File: src/rtl/alu_ctrl_branch_unit.sv
// ---------------------------------------------------------------------------
// alu_ctrl_branch_unit
//
// Purpose:
//   Decodes the ID-stage instruction into ALU operation and datapath controls,
//   carries them into EX through an ID/EX control register (with stall and
//   flush), and resolves branches/jumps in EX from the ALU Zero flag.
//
// Ports:
//   clk, rst_n   core clock (rising edge) / asynchronous active-low reset
//   InstrD       ID-stage instruction ([6:0] opcode, [14:12] funct3, [30] funct7b5)
//   StallE       hold the EX control register
//   FlushE       load a bubble into the EX control register
//   ZeroE        ALU Zero flag of the instruction in EX
//   ImmSrcD      combinational immediate-format select for the ID immediate gen
//   IllegalD     combinational, ID instruction is unsupported
//   ALUOpE       registered ALU op (add 000, sub 001, and 010, or 011, slt 100, xor 110)
//   ALUSrcE      registered, 1 selects the immediate as ALU B
//   RegWriteE    registered register-file write enable
//   MemWriteE    registered data-memory write enable
//   ResultSrcE   registered writeback select (00 ALU, 01 memory, 10 PC+4)
//   PCSrcE       combinational redirect of the PC to the branch/jump target
//   FlushD       equals PCSrcE, flushes the IF/ID register
//
// RESET_BUBBLE must be 1: reset always loads a bubble (all EX controls 0).
// ---------------------------------------------------------------------------
module alu_ctrl_branch_unit #(
    parameter int RESET_BUBBLE = 1
) (
    input  logic        clk,
    input  logic        rst_n,
    input  logic [31:0] InstrD,
    input  logic        StallE,
    input  logic        FlushE,
    input  logic        ZeroE,
    output logic [2:0]  ImmSrcD,
    output logic        IllegalD,
    output logic [2:0]  ALUOpE,
    output logic        ALUSrcE,
    output logic        RegWriteE,
    output logic        MemWriteE,
    output logic [1:0]  ResultSrcE,
    output logic        PCSrcE,
    output logic        FlushD
);

    localparam logic [6:0] OP_R      = 7'b0110011;
    localparam logic [6:0] OP_I      = 7'b0010011;
    localparam logic [6:0] OP_LOAD   = 7'b0000011;
    localparam logic [6:0] OP_STORE  = 7'b0100011;
    localparam logic [6:0] OP_BRANCH = 7'b1100011;
    localparam logic [6:0] OP_JAL    = 7'b1101111;

    localparam logic [2:0] ALU_ADD = 3'b000;
    localparam logic [2:0] ALU_SUB = 3'b001;
    localparam logic [2:0] ALU_AND = 3'b010;
    localparam logic [2:0] ALU_OR  = 3'b011;
    localparam logic [2:0] ALU_SLT = 3'b100;
    localparam logic [2:0] ALU_XOR = 3'b110;

    // Only the bubble reset value is supported; the parameter is kept for
    // interface compatibility.
    localparam bit unused_reset_bubble = (RESET_BUBBLE != 0);

    typedef struct packed {
        logic [2:0] alu_op;
        logic       alu_src;
        logic       reg_write;
        logic       mem_write;
        logic [1:0] result_src;
        logic       branch;
        logic       jump;
        logic [1:0] br_type;   // {funct3[2], funct3[0]}: beq 00, bne 01, blt 10, bge 11
    } ex_ctrl_t;

    localparam ex_ctrl_t BUBBLE = '0;

    logic [6:0] opcode;
    logic [2:0] funct3;
    logic       funct7b5;
    logic       unused_instr_bits;

    assign opcode            = InstrD[6:0];
    assign funct3            = InstrD[14:12];
    assign funct7b5          = InstrD[30];
    assign unused_instr_bits = ^{InstrD[31], InstrD[29:15], InstrD[11:7]};

    // Shared funct3 -> ALU op map for R-type and I-ALU. funct3 000 is add here;
    // the R-type decode overrides it with sub when funct7b5 is set.
    logic [2:0] arith_op;
    logic       arith_ok;

    always_comb begin
        arith_op = ALU_ADD;
        arith_ok = 1'b1;
        case (funct3)
            3'b000:  arith_op = ALU_ADD;
            3'b111:  arith_op = ALU_AND;
            3'b110:  arith_op = ALU_OR;
            3'b010:  arith_op = ALU_SLT;
            3'b100:  arith_op = ALU_XOR;
            default: arith_ok = 1'b0;
        endcase
    end

    ex_ctrl_t dec_ctrl;
    logic     dec_illegal;
    logic [2:0] dec_imm_src;

    always_comb begin
        dec_ctrl    = BUBBLE;
        dec_illegal = 1'b0;
        dec_imm_src = 3'b000;
        case (opcode)
            OP_R: begin
                dec_ctrl.reg_write = 1'b1;
                dec_ctrl.alu_op    = (funct3 == 3'b000 && funct7b5) ? ALU_SUB : arith_op;
                dec_illegal        = !arith_ok;
            end
            OP_I: begin
                dec_ctrl.reg_write = 1'b1;
                dec_ctrl.alu_src   = 1'b1;
                dec_ctrl.alu_op    = arith_op;
                dec_illegal        = !arith_ok;
            end
            OP_LOAD: begin
                dec_ctrl.reg_write  = 1'b1;
                dec_ctrl.alu_src    = 1'b1;
                dec_ctrl.result_src = 2'b01;
                dec_illegal         = (funct3 != 3'b010);
            end
            OP_STORE: begin
                dec_imm_src        = 3'b001;
                dec_ctrl.mem_write = 1'b1;
                dec_ctrl.alu_src   = 1'b1;
                dec_illegal        = (funct3 != 3'b010);
            end
            OP_BRANCH: begin
                dec_imm_src      = 3'b010;
                dec_ctrl.branch  = 1'b1;
                dec_ctrl.br_type = {funct3[2], funct3[0]};
                case (funct3)
                    3'b000, 3'b001: dec_ctrl.alu_op = ALU_SUB;
                    3'b100, 3'b101: dec_ctrl.alu_op = ALU_SLT;
                    default:        dec_illegal     = 1'b1;
                endcase
            end
            OP_JAL: begin
                dec_imm_src         = 3'b011;
                dec_ctrl.jump       = 1'b1;
                dec_ctrl.reg_write  = 1'b1;
                dec_ctrl.result_src = 2'b10;
            end
            default: dec_illegal = 1'b1;
        endcase
        // An unsupported instruction travels down the pipe as a harmless add
        // with no side effects.
        if (dec_illegal) begin
            dec_ctrl = BUBBLE;
        end
    end

    assign ImmSrcD  = dec_imm_src;
    assign IllegalD = dec_illegal;

    // ------------------------------------------------------------------ EX
    ex_ctrl_t ex_ctrl_d;
    ex_ctrl_t ex_ctrl_q;
    logic     br_taken;
    logic     pc_src;

    // beq/bge are taken on Zero, bne/blt on !Zero (slt leaves 0 when a >= b).
    assign br_taken = ZeroE ^ (ex_ctrl_q.br_type[1] ^ ex_ctrl_q.br_type[0]);
    assign pc_src   = ex_ctrl_q.jump | (ex_ctrl_q.branch & br_taken);

    // A redirect kills the instruction in ID on the same edge, so it wins
    // over a stall just like an external flush does.
    always_comb begin
        ex_ctrl_d = dec_ctrl;
        if (FlushE || pc_src) begin
            ex_ctrl_d = BUBBLE;
        end else if (StallE) begin
            ex_ctrl_d = ex_ctrl_q;
        end
    end

    always_ff @(posedge clk or negedge rst_n) begin
        if (!rst_n) begin
            ex_ctrl_q <= BUBBLE;
        end else begin
            ex_ctrl_q <= ex_ctrl_d;
        end
    end

    assign ALUOpE     = ex_ctrl_q.alu_op;
    assign ALUSrcE    = ex_ctrl_q.alu_src;
    assign RegWriteE  = ex_ctrl_q.reg_write;
    assign MemWriteE  = ex_ctrl_q.mem_write;
    assign ResultSrcE = ex_ctrl_q.result_src;
    assign PCSrcE     = pc_src;
    assign FlushD     = pc_src;

endmodule

File: config.mk
export PLATFORM = ihp-sg13g2
export DESIGN_NAME = alu_ctrl_branch_unit
export DESIGN_NICKNAME = d
export VERILOG_FILES = /design/src/rtl/alu_ctrl_branch_unit.sv
export SDC_FILE = /design/constraint.sdc
export NUM_CORES = 1
export LEC_CHECK = 0
export ABC_AREA = 0
export BUFFER_PORTS_ARGS = -buffer_cell sg13g2_buf_2
export CAP_MARGIN = 20
export CORE_AREA = 20 20 83 86
export CTS_BUF_LIST = sg13g2_buf_4
export DETAILED_ROUTE_END_ITERATION = 8
export DIE_AREA = 0 0 103 106
export PLACE_DENSITY = 0.6
export SYNTH_ARGS = -nofsm -noshare
export SYNTH_HDL_FRONTEND = slang
export SYNTH_SLANG_ARGS = --single-unit
File: constraint.sdc
create_clock -name clk -period 1.29 [get_ports clk]
set_input_delay 0 -clock clk [delete_from_list [all_inputs] [get_ports clk]]
set_output_delay 0 -clock clk [all_outputs]
set_load 0.01 [all_outputs]
-- Yosys cells after proc, flatten, opt, wreduce, memory -nomap -nowiden
Cells that the tools add are included.
W data, S select, Z words.
- equal/unequal tests: 14
- mux-type cells: 18
- bitwise operators: 4
- reductions and logical operators: 12
- operators with widths (operator ; count):
    $mux W12 ; 3
    $eq A7 B6 Y1 const B ; 2
    $eq A7 B7 Y1 const B ; 2
    $eq A3 B3 Y1 const B ; 4
    $pmux W3 S4 ; 1
    $pmux W3 S3 ; 1
    $reduce_or A2 Y1 ; 4
    $reduce_or A4 Y1 ; 2
    $eq A7 B2 Y1 const B ; 1
    $eq A7 B5 Y1 const B ; 1
    $mux W1 ; 7
    $pmux W2 S3 ; 1
    $pmux W3 S2 ; 1
    $reduce_or A5 Y1 ; 1
    $pmux W1 S4 ; 1
    $pmux W2 S2 ; 1
    $eq A3 B1 Y1 const B ; 1
    $eq A3 B2 Y1 const B ; 1
    $logic_not A3 Y1 ; 1
    $mux W3 ; 1
    $ne A3 B2 Y1 const B ; 1
    $reduce_or A3 Y1 ; 1
    $mux W2 ; 1
    $ne A2 B1 Y1 const B ; 1
    other kinds (6) ; 7
- bits in registers: 12
- input bits: 37
- output and inout bits: 14
- logic and storage cells: 56

-- Longest topological paths before layout
Gate-level depths: netlist (run 1).
- depth after elaboration: 8
- mapped depth: 7
- gate-level depth less buffers: 5

-- Worst setup path before layout (run 1)
No wires, ideal clock.
- kind: register -> register
- from: register ex_ctrl_q[0] in the netlist's numbering
- to: register ex_ctrl_q (netlist bit ALUOpE[2])
- library setup time: 128 ps
- arrival time: 852 ps
- data required time: 1162 ps
- setup slack: 310 ps
- stages on the path, launching flop included: 7
- buffers on the path: 1
- clock period less this slack: 980 ps
- cell sequence: dfrbpq_1 -> xnor2_1 -> mux2_1 -> nor3_2 -> nand4_1 -> buf_2 -> o21ai_1
- longest elaborated chain between the ends: 6
- elaborated cells between the ends (all ways): 7
- those cells by class: eq/ne: 1; mux: 1; bitwise: 4; reduce/logical: 1
- RTL lines (element ; RTL line ; RTL):
    start, declared ; 168 ; ex_ctrl_t ex_ctrl_q;
    start signal, assigned ; 191 ; ex_ctrl_q <= ex_ctrl_d;
    $xor A1 B1 Y1 (*) (2 in series) ; 173 ; assign br_taken = ZeroE ^ (ex_ctrl_q.br_type[1] ^ ex_ctrl_q.br_type[0]);
    $and A1 B1 Y1 (*) ; 174 ; assign pc_src = ex_ctrl_q.jump | (ex_ctrl_q.branch & br_taken);
    $or A1 B1 Y1 (*) ; 174 ;
    $logic_or A1 B1 Y1 (*) ; 180 ; if (FlushE || pc_src) begin
    $ne A2 B1 Y1 (no source line) or $mux W12 (tied branches) ; n/a ;
Mark *: on every way between the ends. The rest lies on a longest branch, timed or not.
A chain may end at the register's enable or synchronous reset.

-- Final worst setup path (run 1)
- from: register ex_ctrl_q[0] in the netlist's numbering
- to: register ex_ctrl_q[0] in the netlist's numbering
The elaborated chain is that of the path after synthesis.

==> results of run 1 <==
## worst paths after layout
path                                       to          from
worst max-delay path             ex_ctrl_q[0]  ex_ctrl_q[0]
worst min-delay path                ALUOpE[0]         rst_n
worst max register to register   ex_ctrl_q[0]  ex_ctrl_q[0]
worst min register to register      RegWriteE     RegWriteE
max in group asynchronous       ResultSrcE[0]         rst_n
min in group clk                ResultSrcE[1]        StallE
## state kept, by name, summed over array words and instances, names as in the netlist
signal / flops
ALUOpE: 3
ex_ctrl_q: 3
MemWriteE: 1
ResultSrcE: 2
ALUSrcE: 1
RegWriteE: 1
## cells by family after synthesis
| logic type | Yosys count | share of synthesized area (%) |
|---|---|---|
| other | 1 | 0.541 |
| XOR/XNOR | 3 | 3.25 |
| flip-flops | 11 | 40.2 |
| buffers and inverters | 15 | 7.98 |
| AND/OR/NAND/NOR | 49 | 33.7 |
| multiplexers | 1 | 1.35 |
| AO/OA/AOI/OAI | 19 | 13.0 |
## placed cells by master, fill, tap and decap left out, drive strengths merged
cell and instances:
a21oi 5, a22oi 1, and2 2, and3 1, and4 1, buf 40, dfrbpq 11, inv 5
mux2 1, nand2 8, nand2b 2, nand3 10, nand3b 1, nand4 1, nor2 8, nor2b 3
nor3 3, nor4 3, o21ai 13, or2 4, or3 1, or4 1, tielo 1, xnor2 2
xor2 1
## area by class of cell
class | instances | area, um2
inverter | 4 | 21.8
fill | 264 | 2150
clock inverter | 1 | 5.44
clock buffer | 3 | 43.5
sequential | 11 | 539
multi-input combinational | 72 | 688
timing repair buffer | 37 | 319
tie | 1 | 7.26
## repair_timing
action / in CTS / in global routing
setup buffers: 0 / 3
endpoints found under the hold margin: 0 / 0
resized for setup: 0 / 0
endpoints found under the setup margin: 0 / 4
## power groups by stage
stage,registers [uW],logic (uW),clock network (uW)
3_5_place_dp,468,69.0,0
5_1_grt,462,78.6,173
4_1_cts,462,69.0,161
3_3_place_gp,468,67.8,0
2_1_floorplan,468,33.1,0
6_report,462,70.6,158
## metal layers
metal   vias to the layer above  global-route usage, %
Metal5                        -                      0
Metal4                        0                      0
Metal3                        4                   5.89
Metal2                      350                   9.79
Metal1                      403                      -
## worst reg2reg max path, stage delays in order (launching register included)
cell and delay, ps:
dfrbpq_1 200, xnor2_1 100, mux2_1 200, nor3_2 160
nand4_1 160, buf_1 130, o21ai_1 90
## through the flow
stage	power [uW]	hold WS (ps)	cell area (um2)	std cells
final	691	22.7	1620	129
after global routing	713	23.3	1620	129
after CTS	692	22.9	1600	126
after detailed placement	537	198	1550	122
after floorplan	501	97.0	1340	99
after global placement	536	195	1550	122
==> reports/metrics.csv, run 1 <==
metric;value;unit
status;completed;
nNetsFinal;167;
pwr-share-comb;10.2;%
firstDrtPassIters;4;
cts.clk_slew.worst_paths;40;ps
ant_nets;0;
nWellTaps;0;
drt_iter0_drc;39;
synthTopCellsByArea;dfrbpq_1 (40%), o21ai_1 (8.8%), nand3_1 (6.8%);
row_count;16;
ys.flop_type;dfrbpq_1;
cts.sinks;11;
finalSetupTns;0;ps
clkPwrFrac;22.9;%
max_freq;860;MHz
path_max_fanout;5;
die_y;106;um
wl_per_cell;22.5;um
yosysTopAreaCell;dfrbpq_1;
fin_worst_skew;1.29;ps
drive_gt1_share;24.8;%
synth_common_cells;o21ai_1 (13), dfrbpq_1 (11), nand3_1 (10);
worst_pin_slew;217;ps
avgSynthCellArea;13.5;um2
clock_path_buffers;2;
grt_pass1_wl;4640;um
core_area;3770;um2
dp_slack;109;ps
chipWidth;103;um
yosys_warnings;1;
ios;51;
post_drt_via_cell_ratio;5.87;
final_max_slew_viol_count;0;
grt_setup_unrepaired;false;
syn_to_final_growth;21.1;%
synth_cells;99;
r2r_slack;130;ps
hold_buffers;0;
switching_power;112;uW
synth_fp_nets;136;
fin_crit;1160;ps
p_leak;0.136;uW
insertion_delay;170;ps
fin_crit_sh;90.1;%
cts_root_buf;buf_4;
ys_seq_area_share;40.2;%
antenna_found_initial;0;
grt_start_max_net_pins;9;
critPathKind;register to register;
path_buf_inv;1;
synth_top_area_share;40.2;%
synth_seq_cells;11;
cts_tree;built;
fin_util;43.0;%
setup_violations;0;
seqPwrFrac;66.9;%
setup.worst_path.end_class;register;
synth_most_common_cell;o21ai_1;
swShare;16.2;%
top_layer_used;Metal4;
route.detailed.drc;0;
start_kind;register;
htreeDepth;1;
setup_ws;128;ps
start_util;35.5;%
vias;757;
max-slew-margin-rel;91.3;%
cpPeakStageDelay;200;ps
cpLargestDelayFamily;simple AND/OR/NAND/NOR gates;
irDropWorstVdd;8070;uV
r2r_cells;6;
internal_power;579;uW
yosys.cell_types.count;27;
diodes;0;
portBuffers;28;
maxCapViolCount;0;
synth.cell_area;1340;um2
dr_wl_metal4;7;um
wl_metal2;1560;um
finalHoldViolCount;0;
overflow;0;
cp_slowest_cell;dfrbpq_1;
worst-endpoint-required;1330;ps
path_depth;6;
path_cells;xnor2_1 -> mux2_1 -> nor3_2 -> nand4_1 -> buf_1 -> o21ai_1;
cts_made_buffers;3;
drt_wl_total;2900;um
p_per_area;426;nW/um2
cp.arrival;1200;ps
routed-wl-metal3;1340;um
dieArea;10900;um2
place.gp.congestion;0.524;
grt_pass1_vias;818;
drv_fanout;0;
track_usage;3.78;%
hold_class;input pin to asynchronous set/reset pin;
dp_hpwl;2460;um
Power figures use the tool's default switching activity.
==> inputs of run 2 (changes only) <==
--- a/config.mk
+++ b/config.mk
@@ -6,7 +6,7 @@
 export NUM_CORES = 1
 export LEC_CHECK = 0
 export ABC_AREA = 0
-export BUFFER_PORTS_ARGS = -buffer_cell sg13g2_buf_2
+export BUFFER_PORTS_ARGS = -buffer_cell sg13g2_buf_4
 export CAP_MARGIN = 20
 export CORE_AREA = 20 20 83 86
 export CTS_BUF_LIST = sg13g2_buf_4
==> run 2 against run 1 <==
Effect of this change: count of clock-buffer cells in the layout unchanged; worst setup slack improved by 36 ps; non-clock buffer count shrank 3; utilization grew 3.7 points.
==> reports/metrics.csv, run 2 (synthesis results as in run 1) <==
metric;value;unit;change
status;completed;;unchanged
setup_violations;0;;unchanged
route.detailed.drc;0;;unchanged
pwr-share-comb;11.7;%;was 10.2%
track_usage;3.69;%;was 3.78%
setup.worst_path.end_class;register;;unchanged
nNetsFinal;164;;was 167
htreeDepth;1;;unchanged
syn_to_final_growth;31.7;%;was 21.1%
dp_slack;112;ps;was 109 ps
grt_setup_unrepaired;false;;unchanged
clock_path_buffers;2;;unchanged
finalSetupTns;0;ps;unchanged
chipWidth;103;um;unchanged
cts.sinks;11;;unchanged
drv_fanout;0;;unchanged
path_max_fanout;7;;was 5
insertion_delay;170;ps;about the same
portBuffers;28;;unchanged
nWellTaps;0;;unchanged
fill_cells;249;;was 264
switching_power;110;uW;was 112 uW
hold_class;input pin to asynchronous set/reset pin;;unchanged
cp_slowest_cell;dfrbpq_1;;unchanged
path_cells;xnor2_1 -> mux2_1 -> nor3_2 -> buf_2 -> buf_1 -> nand3_1 -> o21ai_1;;was xnor2_1 -> mux2_1 -> nor3_2 -> nand4_1 -> buf_1 -> o21ai_1
drt_iter0_drc;37;;was 39
p_leak;0.132;uW;was 0.136 uW
core_area;3770;um2;unchanged
start_util;35.5;%;unchanged
use_metal4;0;%;unchanged
critPathKind;register to register;;unchanged
cpPeakStageDelay;200;ps;about the same
cts.clk_slew.worst_paths;40;ps;about the same
swShare;15.7;%;was 16.2%
worst-endpoint-required;1330;ps;about the same
irDropWorstVdd;2190;uV;was 8070 uV
grt_pass1_wl;4440;um;was 4640 um
seqPwrFrac;65.9;%;was 66.9%
drt_wl_total;2810;um;was 2900 um
cts_root_buf;buf_4;;unchanged
dieArea;10900;um2;unchanged
cp.arrival;1170;ps;was 1200 ps
firstDrtPassIters;4;;unchanged
start_kind;register;;unchanged
r2r-end;ex_ctrl_q[3];;was ex_ctrl_q[0]
die_y;106;um;unchanged
cpLargestDelayFamily;buffers and inverters;;was simple AND/OR/NAND/NOR gates
grtUsagemetal3;5.33;%;was 5.89%
antenna_found_initial;0;;unchanged
max_freq;888;MHz;was 860 MHz
worst_pin_slew;214;ps;was 217 ps
finalHoldViolCount;0;;unchanged
overflow;0;;unchanged
crit_start;ex_ctrl_q[0];;unchanged
path_buf_inv;2;;was 1
internal_power;591;uW;was 579 uW
cts_made_buffers;3;;unchanged
use_metal2;10.2;%;was 9.79%
max-slew-margin-rel;91.5;%;was 91.3%
place.gp.congestion;0.518;;was 0.524
row_count;16;;unchanged
setup_ws;163;ps;was 128 ps
ios;51;;unchanged
fin_crit;1130;ps;was 1160 ps
cts_tree;built;;unchanged
fin_worst_skew;3.54;ps;was 1.29 ps
r2r_cells;7;;was 6
diodes;0;;unchanged
worstReg2RegStart;ex_ctrl_q[0];;unchanged
maxCapViolCount;0;;unchanged
p_per_area;397;nW/um2;was 426 nW/um2
layout_commonest_cell;buf_4;;was buf_2
dp_hpwl;2400;um;was 2460 um
grt_start_max_net_pins;9;;unchanged
post_drt_via_cell_ratio;5.71;;was 5.87
r2r_slack;160;ps;was 130 ps
drive_gt1_share;26.2;%;was 24.8%
ant_nets;0;;unchanged
final_max_slew_viol_count;0;;unchanged
grt_pass1_vias;756;;was 818
wl_per_cell;22.3;um;was 22.5 um
layout_common_cells;buf_4 (31), o21ai_1 (13), dfrbpq_1 (11), nand3_1 (10);;was buf_2 (28), o21ai_1 (13), dfrbpq_1 (11), nand3_1 (10), buf_1 (9)
clkPwrFrac;22.4;%;was 22.9%
vias;720;;was 757
fin_crit_sh;87.3;%;was 90.1%
gr-max-usage-layer;Metal2;;unchanged
==> run 2: power by group through the flow <==
stage | combinational [uW] | clock [uW] | sequential (uW)
detailed placement | 79.6 | 0 | 468
finish | 81.7 | 157 | 463
global placement | 78.9 | 0 | 468
CTS | 81.7 | 159 | 463
floorplan | 33.1 | 0 | 468
global route | 90.2 | 175 | 462
==> run 2: worst reg2reg max path, stage delays in order (launching register included) <==
cell and delay (ps):
dfrbpq_1 200, xnor2_1 100, mux2_1 190, nor3_2 100, buf_2 140, buf_1 130
nand3_1 100, o21ai_1 50
==> run 2: metrics by stage <==
step	total power (uW)	area (um2)	util (%)	instances	hold WS, ps
after floorplan	501	1340	-	99	97.0
after global placement	547	1700	45.0	121	181
after detailed placement	548	1700	45.0	121	178
after CTS	703	1760	46.7	126	14.4
after global routing	727	1770	46.8	126	8.26
final	701	1770	46.8	126	15.6
==> run 2: cell type report <==
| cell class | count | area [um2] | share of cell area (%) |
|---|---|---|---|
| Timing Repair Buffer | 34 | 461 | 26.1 |
| Multi-Input combinational cell | 72 | 688 | 39.0 |
| Clock inverter | 1 | 5.44 | 0.308 |
| Tie cell | 1 | 7.26 | 0.411 |
| Inverter | 4 | 21.8 | 1.23 |
| Clock buffer | 3 | 43.5 | 2.47 |
| Sequential cell | 11 | 539 | 30.5 |
==> run 2: routing by layer <==
| layer | vias to the layer above | wire length (um) |
|---|---|---|
| Metal4 | 0 | 22 |
| Metal1 | 399 | - |
| Metal5 | - | 0 |
| Metal3 | 5 | 1280 |
| Metal2 | 316 | 1510 |
==> run 2: timing repair <==
action | 4_1_cts | 5_1_grt
setup endpoints to repair | 0 | 1
setup buffers | 0 | 0
endpoints found under the hold margin | 1 | 0
resized for setup | 0 | 1
hold buffers | 1 | 0
==> run 2: how the worst max path moves through the flow <==
stage | end | slack, ps | depth (start not counted)
floorplan | ALUOpE[2] | 310 | 6
global placement | ex_ctrl_q[1] | 140 | 7
detailed placement | ex_ctrl_q[1] | 110 | 7
CTS | ex_ctrl_q[1] | 100 | 7
global route | ex_ctrl_q[3] | 50 | 7
finish | ex_ctrl_q[3] | 160 | 7
==> inputs of run 3 (changes only) <==
--- a/config.mk
+++ b/config.mk
@@ -8,11 +8,11 @@
 export ABC_AREA = 0
 export BUFFER_PORTS_ARGS = -buffer_cell sg13g2_buf_4
 export CAP_MARGIN = 20
-export CORE_AREA = 20 20 83 86
+export CORE_AREA = 18 18 81 84
 export CTS_BUF_LIST = sg13g2_buf_4
 export DETAILED_ROUTE_END_ITERATION = 8
-export DIE_AREA = 0 0 103 106
-export PLACE_DENSITY = 0.6
+export DIE_AREA = 0 0 99 102
+export PLACE_DENSITY = 0.63
 export SYNTH_ARGS = -nofsm -noshare
 export SYNTH_HDL_FRONTEND = slang
 export SYNTH_SLANG_ARGS = --single-unit
==> constraint.sdc (replaced) <==
create_clock -name clk -period 1 [get_ports clk]
set_input_delay 0 -clock clk [delete_from_list [all_inputs] [get_ports clk]]
set_output_delay 0 -clock clk [all_outputs]
set_load 0.01 [all_outputs]
==> run 3 against run 2 <==
Effect of this change: the flow now finishes with violations (setup timing); sequential cell count unchanged; sequential power up 29%; global-route usage up 0.62 points; clock power up 31%; total power up 30%; final cell count up 2.4%; maximum frequency up 6.9%; utilization down 1.5 points; cell area up 2.8%; count of clock-buffer cells in the layout unchanged; routed wire length up 3.1%; critical endpoint unchanged; largest cell class unchanged.
==> reports/metrics.csv, run 3 (synthesis results as in run 1) <==
metric;value;unit;change
path_max_fanout;4;;was 7
dp_hpwl;2460;um;was 2400 um
grt_start_max_net_pins;9;;unchanged
chipWidth;99;um;was 103 um
start_util;33.4;%;was 35.5%
r2r_slack;-50;ps;was 160 ps
routed-wl-metal3;1310;um;was 1280 um
die_y;102;um;was 106 um
endpoint;ex_ctrl_q[3];;unchanged
layoutNonFillerInstCount;129;;was 126
path_buf_inv;2;;unchanged
drv_fanout;0;;unchanged
hold_buffers;0;;was 1
worst_pin_slew;232;ps;was 214 ps
nNetsFinal;167;;was 164
path_depth;7;;unchanged
syn_to_final_growth;35.3;%;was 31.7%
violations;setup timing;;
drt_iter0_drc;44;;was 37
htreeDepth;1;;unchanged
route.detailed.drc;0;;unchanged
cts.clk_slew.worst_paths;40;ps;about the same
fin_crit_sh;105;%;was 87.3%
grt_pass1_vias;774;;was 756
drt_wl_total;2900;um;was 2810 um
cp.arrival;1090;ps;was 1170 ps
cp_common_cell;buf_2;;
cts_root_buf;buf_4;;unchanged
dieArea;10100;um2;was 10,900 um2
critPathKind;register to register;;unchanged
r2r_cells;7;;unchanged
cp_slowest_cell;mux2_1;;was dfrbpq_1
fin_area;1810;um2;was 1770 um2
ant_nets;0;;unchanged
max_freq;949;MHz;was 888 MHz
portBuffers;28;;unchanged
place_inst;125;;was 121
ios;51;;unchanged
fin_crit;1050;ps;was 1130 ps
maxCapViolCount;0;;unchanged
path_cells;xnor2_1 -> mux2_1 -> nor3_2 -> buf_2 -> buf_2 -> nand3_1 -> o21ai_1;;was xnor2_1 -> mux2_1 -> nor3_2 -> buf_2 -> buf_1 -> nand3_1 -> o21ai_1
layout_common_cells;buf_4 (32), o21ai_1 (13), dfrbpq_1 (11), nand3_1 (10), nand2_1 (8);;was buf_4 (31), o21ai_1 (13), dfrbpq_1 (11), nand3_1 (10)
fin_worst_skew;2.58;ps;was 3.54 ps
drive_gt1_share;30.2;%;was 26.2%
cts_tree;built;;unchanged
place.gp.congestion;0.498;;was 0.518
vias;753;;was 720
p_per_area;504;nW/um2;was 397 nW/um2
hold_class;input pin to asynchronous set/reset pin;;unchanged
worst-endpoint-required;1040;ps;was 1330 ps
setup.worst_path.end_class;register;;unchanged
wl_per_cell;22.5;um;was 22.3 um
r2r-end;ex_ctrl_q[3];;unchanged
insertion_delay;170;ps;about the same
final_max_slew_viol_count;0;;unchanged
wl_metal2;1540;um;was 1510 um
placed_cell_area;1760;um2;was 1700 um2
row_count;17;;was 16
fin_util;45.2;%;was 46.8%
setup_ws;-54.0;ps;was 163 ps
clock_path_buffers;2;;unchanged
antenna_found_initial;0;;unchanged
diodes;0;;unchanged
cpPeakStageDelay;210;ps;was 200 ps
grt_setup_unrepaired;true;;was false
overflow;0;;unchanged
post_drt_via_cell_ratio;5.84;;was 5.71
worstReg2RegStart;ex_ctrl_q[0];;unchanged
max-slew-margin-rel;90.8;%;was 91.5%
irDropWorstVdd;7230;uV;was 2190 uV
dr_wl_metal4;47;um;was 22 um
track_usage;4.31;%;was 3.69%
start_kind;register;;unchanged
finalHoldViolCount;0;;unchanged
p_leak;0.146;uW;was 0.132 uW
crit_start;ex_ctrl_q[0];;unchanged
cts_made_buffers;3;;unchanged
cts.sinks;11;;unchanged
status;finished with violations;;was completed
layout_commonest_cell;buf_4;;unchanged
setup_violations;10;;was 0
firstDrtPassIters;4;;unchanged
core_area;4010;um2;was 3770 um2
cts_setup_buffers;0;;unchanged
nWellTaps;0;;unchanged
cpLargestDelayFamily;buffers and inverters;;unchanged
grt_pass1_wl;4750;um;was 4440 um
[run 3: cell types whose count changed in the layout (fill, tap and decap cells not counted), sizes merged]
cell	change
dlygate4sd3	-1
buf	+4
[run 3: stage by stage]
step / power [uW] / hold slack (ps) / setup WS [ps] / TNS [ps]
detailed placement: 715 / 189 / -57.1 / -429
finish: 914 / 17.8 / -54.0 / -321
CTS: 921 / 9.84 / -68.0 / -509
global route: 948 / 10.5 / -148 / -1370
global placement: 714 / 188 / -14.4 / -44.4
floorplan: 647 / 97.0 / 20.3 / 0
[run 3: layout make-up]
type                            count  area, um2
Clock buffer                        3       43.5
Multi-Input combinational cell     72        691
Inverter                            4       27.2
Timing Repair Buffer               37        501
Tie cell                            1       7.26
Fill cell                         258       2200
Sequential cell                    11        539
Clock inverter                      1       5.44
[run 3: layer usage]
metal	GRT usage [%]	part of all wire (%)
Metal2	11.0	53
Metal4	0	1.6
Metal3	6.69	45
Metal5	0	0
[run 3: worst min path at each step]
stage | startpoint | end
floorplan | rst_n | ALUOpE[0]
global placement | rst_n | ALUOpE[0]
detailed placement | rst_n | ALUOpE[0]
CTS | rst_n | ALUOpE[0]
global route | rst_n | ex_ctrl_q[3]
finish | rst_n | ex_ctrl_q[3]
[run 3: timing repair]
| action | in CTS | in global routing |
|---|---|---|
| endpoints found under the setup margin | 11 | 11 |
| pin swaps | 7 | 3 |
| gates resized for setup | 0 | 3 |
| endpoints found under the hold margin | 0 | 0 |
[run 3: power breakdown]
part           internal [uW]  total [uW]  switching [uW]
Combinational           57.4         113            55.3
Clock                    113         205            91.4
Sequential               596         596           0.658
Total                    766         914             147
